File: config.mk
export PLATFORM = asap7
export DESIGN_NAME = rgb_frame_capture
export DESIGN_NICKNAME = d
export VERILOG_FILES = /design/src/rtl/rgb_frame_capture.sv
export SDC_FILE = /design/constraint.sdc
export NUM_CORES = 1
export LEC_CHECK = 0
export ABC_AREA = 1
export BUFFER_PORTS_ARGS = -buffer_cell BUFx4_ASAP7_75t_R
export CORE_UTILIZATION = 61
export CORNER = BC
export DETAILED_ROUTE_END_ITERATION = 12
export PLACE_DENSITY = 0.86
export SKIP_CTS_REPAIR_TIMING = 1
export SLEW_MARGIN = 10
export SYNTH_ARGS = -nofsm -noshare
export SYNTH_HDL_FRONTEND = slang
export SYNTH_SLANG_ARGS = --single-unit
File: constraint.sdc
# times in ps, capacitances in fF
create_clock -name PixelClk -period 515 [get_ports PixelClk]
set_input_delay 0 -clock PixelClk [delete_from_list [all_inputs] [get_ports PixelClk]]
set_output_delay 0 -clock PixelClk [all_outputs]
set_load 0.5 [all_outputs]
File: src/rtl/rgb_frame_capture.sv
// rgb_frame_capture: samples an RGB565 video bus qualified by DE/VSYNC and
// rebuilds pixel/line coordinates. It crops a fixed window, converts each
// cropped pixel to 8-bit gray and streams it to a frame-buffer write port.
// Frame statistics and a frame_done pulse are reported per captured frame.
module rgb_frame_capture #(
  parameter int IMG_W    = 390,
  parameter int IMG_H    = 240,
  parameter int X_OFFSET = 205,
  parameter int Y_OFFSET = 120,
  parameter int VS_POL   = 1,
  parameter int ADDR_W   = 17
) (
  input  logic              PixelClk,
  input  logic              nRST,
  input  logic              capture_en,
  input  logic              LCD_DE,
  input  logic              LCD_VSYNC,
  input  logic [4:0]        LCD_R,
  input  logic [5:0]        LCD_G,
  input  logic [4:0]        LCD_B,
  output logic              wr_en,
  output logic [ADDR_W-1:0] wr_addr,
  output logic [7:0]        wr_data,
  output logic              frame_done,
  output logic [10:0]       frame_width,
  output logic [10:0]       frame_height,
  output logic              busy
);

  localparam logic        VS_LVL = 1'(VS_POL);
  localparam logic [10:0] X_LO   = 11'(X_OFFSET);
  localparam logic [10:0] X_HI   = 11'(X_OFFSET + IMG_W);
  localparam logic [10:0] Y_LO   = 11'(Y_OFFSET);
  localparam logic [10:0] Y_HI   = 11'(Y_OFFSET + IMG_H);

  typedef enum logic [1:0] {S_IDLE, S_SYNC, S_CAPTURE} state_t;

  state_t r_state, w_state_nxt;

  logic              r_de, r_de_d, r_vs, r_vs_d;
  logic [4:0]        r_r, r_b;
  logic [5:0]        r_g;
  logic [10:0]       r_x, r_y, r_line_w;
  logic [ADDR_W-1:0] r_addr;
  logic [10:0]       r_frame_w, r_frame_h;

  // vld/done/addr travel three stages so they line up with the gray result
  logic [2:0]             r_vld_pipe, r_done_pipe;
  logic [2:0][ADDR_W-1:0] r_addr_pipe;
  logic [15:0]            r_pr, r_pg, r_pb;
  logic [7:0]             r_gray1, r_gray2;

  logic        w_vs_start, w_de_fall, w_in_win, w_wr, w_frame_end;
  logic [7:0]  w_r8, w_g8, w_b8;
  logic [15:0] w_sum;

  assign w_vs_start = (r_vs == VS_LVL) && (r_vs_d != VS_LVL);
  assign w_de_fall  = r_de_d & ~r_de;
  assign w_in_win   = r_de && (r_x >= X_LO) && (r_x < X_HI) &&
                      (r_y >= Y_LO) && (r_y < Y_HI);
  assign w_wr       = w_in_win && (r_state == S_CAPTURE);

  // bit replication spreads 5/6-bit channels over the full 8-bit range
  assign w_r8  = {r_r, r_r[4:2]};
  assign w_g8  = {r_g, r_g[5:4]};
  assign w_b8  = {r_b, r_b[4:2]};
  assign w_sum = r_pr + r_pg + r_pb;

  assign wr_en        = r_vld_pipe[2];
  assign wr_addr      = r_addr_pipe[2];
  assign wr_data      = r_gray2;
  assign frame_done   = r_done_pipe[2];
  assign frame_width  = r_frame_w;
  assign frame_height = r_frame_h;
  assign busy         = (r_state != S_IDLE);

  // input stage: one register on every video pin, plus delayed copies for edges
  always_ff @(posedge PixelClk or negedge nRST) begin
    if (!nRST) begin
      r_de   <= 1'b0;
      r_de_d <= 1'b0;
      r_vs   <= 1'b0;
      r_vs_d <= 1'b0;
      r_r    <= '0;
      r_g    <= '0;
      r_b    <= '0;
    end else begin
      r_de   <= LCD_DE;
      r_de_d <= r_de;
      r_vs   <= LCD_VSYNC;
      r_vs_d <= r_vs;
      r_r    <= LCD_R;
      r_g    <= LCD_G;
      r_b    <= LCD_B;
    end
  end

  // pixel/line coordinates and the running frame-buffer address
  always_ff @(posedge PixelClk or negedge nRST) begin
    if (!nRST) begin
      r_x      <= '0;
      r_y      <= '0;
      r_line_w <= '0;
      r_addr   <= '0;
    end else begin
      if (w_de_fall) begin
        r_x      <= '0;
        r_line_w <= r_x;
      end else if (r_de) begin
        r_x <= r_x + 11'd1;
      end
      // vsync wins over a coincident line end
      if (w_vs_start)     r_y <= '0;
      else if (w_de_fall) r_y <= r_y + 11'd1;
      if (w_vs_start)     r_addr <= '0;
      else if (w_wr)      r_addr <= r_addr + ADDR_W'(1);
    end
  end

  // state register
  always_ff @(posedge PixelClk or negedge nRST) begin
    if (!nRST) r_state <= S_IDLE;
    else       r_state <= w_state_nxt;
  end

  // next state; a frame only ends on vsync while capturing
  always_comb begin
    w_state_nxt = r_state;
    w_frame_end = 1'b0;
    case (r_state)
      S_IDLE:    if (capture_en) w_state_nxt = S_SYNC;
      S_SYNC:    if (w_vs_start) w_state_nxt = S_CAPTURE;
      S_CAPTURE: if (w_vs_start) begin
        w_frame_end = 1'b1;
        if (!capture_en) w_state_nxt = S_IDLE;
      end
      default:   w_state_nxt = S_IDLE;
    endcase
  end

  // frame statistics latched at the vsync that closes a captured frame
  always_ff @(posedge PixelClk or negedge nRST) begin
    if (!nRST) begin
      r_frame_w <= '0;
      r_frame_h <= '0;
    end else if (w_frame_end) begin
      r_frame_h <= r_y + 11'(w_de_fall);
      r_frame_w <= w_de_fall ? r_x : r_line_w;
    end
  end

  // 3-stage write pipeline: products, weighted sum, output register
  always_ff @(posedge PixelClk or negedge nRST) begin
    if (!nRST) begin
      r_vld_pipe  <= '0;
      r_done_pipe <= '0;
      r_addr_pipe <= '0;
      r_pr        <= '0;
      r_pg        <= '0;
      r_pb        <= '0;
      r_gray1     <= '0;
      r_gray2     <= '0;
    end else begin
      r_vld_pipe  <= {r_vld_pipe[1:0], w_wr};
      r_done_pipe <= {r_done_pipe[1:0], w_frame_end};
      r_addr_pipe <= {r_addr_pipe[1:0], r_addr};
      r_pr        <= {8'd0, w_r8} * 16'd77;
      r_pg        <= {8'd0, w_g8} * 16'd150;
      r_pb        <= {8'd0, w_b8} * 16'd29;
      r_gray1     <= w_sum[15:8];
      r_gray2     <= r_gray1;
    end
  end

endmodule

==> reports/results.tsv <==
stage	metric	value	unit
power_and_ir_drop	Pleak	105	nW
clock_tree	clk buf depth	3	
finish	fin area	205	um2
clock_tree	H-Tree Depth	1	
routing	Starting DRT DRC Count	239	
yosys	Primary FF master, synth	DFFASRHQNx1	
run_status	outcome	finished, final reports clean	
setup_path	worst path required time	574	ps
clock_tree	CTS buffer count	24	
place	Placed Cells	1566	
setup_path	CP Class	flop to flop	
power_and_ir_drop	Reg power frac	27.3	%
power_and_ir_drop	clock share of power	20.9	%
setup_path	startpoint types	flop	
global_route	largest net degree at the start of global routing	118	
die	Rows	62	
clock_tree	CTS tree	done	
routing	First-pass DRT Iterations	4	
yosys	Mapped Cells	1203	
global_route	first-pass GRT wire length	4290	um
finish	Fillers	1306	
clock_tree	root buf cell	BUFx4	
setup_path	Worst Path Buf+Inv	2	
flow_run	# Max-Cap Violations	0	
place	Final GP Congestion	0.568	
setup_path	critical path's largest stage delay	65	ps
yosys	library cells used by synthesis	43	
routing	average routed wire per standard cell	1.53	um
clock_tree	clock latency at the later pin of the worst-skew pair	73	ps
die	die area	355	um2
finish	FF+latch area	79.6	um2
routing	drt via density	6.04	
timing	Setup Viol. Count Final	0	
timing	Max Transition Viols Final	0	
timing	fmax	2630	MHz
die	die height	18.8	um
finish	nets@finish	1651	
yosys	post-synthesis instance area	173	um2
finish	most frequent cells in the layout	260 x INVx1, 210 x DFFASRHQNx1, 210 x TIEHIx1, 134 x BUFx2, 115 x NOR2x1	
yosys	Yosys reg bits	210	
setup_path	CP Capture Type	flop	
power_and_ir_drop	Power Dens Cells	11800	nW/um2
yosys	Seq/Total Area, Yosys	46.1	%
die	Core Region	281	um2
yosys	Synth area leader	DFFASRHQNx1	
global_route	vias in the first global route	9520	
yosys	main area contributors after synthesis	DFFASRHQNx1 46%, XOR2x2 8.0%, INVx1 6.6%, NOR2x1 5.8%, AO21x1 4.1%	
finish	Post-Route Utilization	72.9	%
clock_tree	Reg clk slew, reported paths	12	ps
routing	antenna viol nets, final	0	
clock_tree	Num Clock Sinks	210	
timing	Worst-Margin Slew	257	ps
timing	fin crit period	381	ps
power_and_ir_drop	Internal	1.56	mW
power_and_ir_drop	worst vdd ir	6000	uV
routing	DR vias	10500	
power_and_ir_drop	net switching power	865	uW
power_and_ir_drop	Comb pwr share	51.8	%
timing	period utilisation layout	73.9	%
place	PortBufs	70	
yosys	FFs w/ async S/R, synth	100	%
die	# IOs	71	
yosys	synth warn	1	
yosys	Synth Area per Inst	0.144	um2
hold_path	Worst Hold Class	input port to flop	
finish	Post-Layout Cell Count	1732	
power_and_ir_drop	switch share	35.6	%
routing	Residual DRC	0	
finish	area of the multi-input gates	77.6	um2
finish	ANT cells	0	
timing	unrepaired setup endpoints after global routing	false	
die	die width	18.8	um
finish	leading cell type in the layout, fill and taps excluded	INVx1	
global_route	total grt overflow	0	
global_route	GRT Util Overall	8.79	%
place	placed cell area	189	um2
die	effective utilization at floorplan	61.5	%
timing	setup_tns	0	ps
place	HPWL after DPL	1930	um
timing	hold violation count in the final report	0	
finish	Layout area overhead	18.5	%
timing	Rel. slew slack	19.6	%
yosys	share of the synthesized area in the top cell type	46.1	%
timing	clock skew after layout	6.05	ps
setup_path	most frequent CP cell	FAx1	
setup_path	Worst Path Max Fanout	7	
finish	share of cells above drive strength 1	28.9	%
setup_path	Critical-path top delay cell	DFFASRHQNx1	
setup_path	crit path DAT	440	ps
routing	WL final	2650	um
setup_path	Worst path top cell family by delay	adder cells	
setup_path	worst-path cell chain	INVx1 > FAx1 > NOR2x1 > FAx1 > INVx1 > MAJx2 > AOI21x1 > FAx1 > AND3x1 > AOI211x1 > XNOR2x2	
-- power by group through the flow --
| stage | registers [mW] | clock network [mW] | logic (mW) |
|---|---|---|---|
| finish | 0.664 | 0.506 | 1.26 |
| global route | 0.669 | 0.533 | 1.32 |
| CTS | 0.664 | 0.514 | 1.24 |
| detailed placement | 0.674 | 0 | 1.24 |
| global placement | 0.673 | 0 | 1.22 |
| floorplan | 0.658 | 0 | 1.10 |
-- cell type report --
cell class	instances	area share [%]
clock buffer	38	2.97
inverter	271	5.89
multi-input combinational	680	37.9
sequential	210	38.9
tap	124	1.76
tie	210	4.48
timing repair buffer	199	8.16
-- registers in the layout (all words and copies together), names as in the netlist, 2 cells and up --
name / cells
r_pg: 15
r_addr_pipe: 34
frame_height: 11
r_g: 6
wr_addr: 17
r_done_pipe: 3
r_x: 11
r_gray1: 8
r_line_w: 11
r_y: 11
r_pr: 15
r_b: 5
frame_width: 11
wr_data: 8
r_pb: 13
r_state: 2
r_r: 5
r_vld_pipe: 3
r_addr: 17
-- per-layer routing --
layer	track usage (%)	up-vias	wire, um	part of all wire (%)
M5	1.69	0	66	2.5
M2	19.1	5821	884	33
M4	1.62	70	186	7.0
M6	0	0	0	0
M1	-	4113	-	-
M7	0	-	0	0
M3	20.2	462	1510	57
-- worst paths after layout --
kind	start	cells past startpoint	to	slack, ps
min in group asynchronous	nRST	7	r_addr_pipe[22]	11
max in group asynchronous	nRST	7	r_b[1]	423
worst min register to register	r_done_pipe[0]	1	r_done_pipe[1]	27
worst min-delay path	LCD_G[4]	7	r_g[4]	4
worst max-delay path	r_b[3]	11	r_pb[10]	134
worst max register to register	r_b[3]	11	r_pb[10]	134
-- stage by stage --
step / hold slack, ps / setup slack [ps] / power [mW]
after floorplan: -16.9 / 155 / 1.75
after global placement: 6.24 / 144 / 1.89
after detailed placement: 6.27 / 135 / 1.91
after CTS: -71.6 / 133 / 2.42
after global routing: 0.846 / 118 / 2.52
final: 3.92 / 134 / 2.43
-- synth_stat cells, types with 25 or more instances --
master         n
INVx1        260
DFFASRHQNx1  210
NOR2x1       115
XOR2x2        86
AO21x1        82
NAND2x1       67
AND2x2        63
AOI21x1       39
OAI21x1       39
AND3x1        38
FAx1          34
BUFx2         32
XNOR2x2       25
-- logic make-up after synthesis --
group | after synthesis | share of synthesized area [%]
AOI/OAI and AO/OA | 196 | 12.0
xor gates and xnor gates | 118 | 11.0
adders and majority gates | 39 | 4.39
buffers and inverters | 312 | 9.04
DFF | 210 | 46.1
other | 1 | 0.0253
and+or+nand+nor | 327 | 17.5
-- worst reg2reg max path: cells and delay by family, from the launching register on --
kind / cells / stage delay [ps]
adder cells (fa/ha/maj): 4 / 159
XOR/XNOR: 1 / 24
AO/OA/AOI/OAI: 2 / 19
buffers and inverters: 2 / 60
flip-flops: 1 / 65
AND/OR/NAND/NOR: 2 / 41
(Power assumes the default switching activity.)
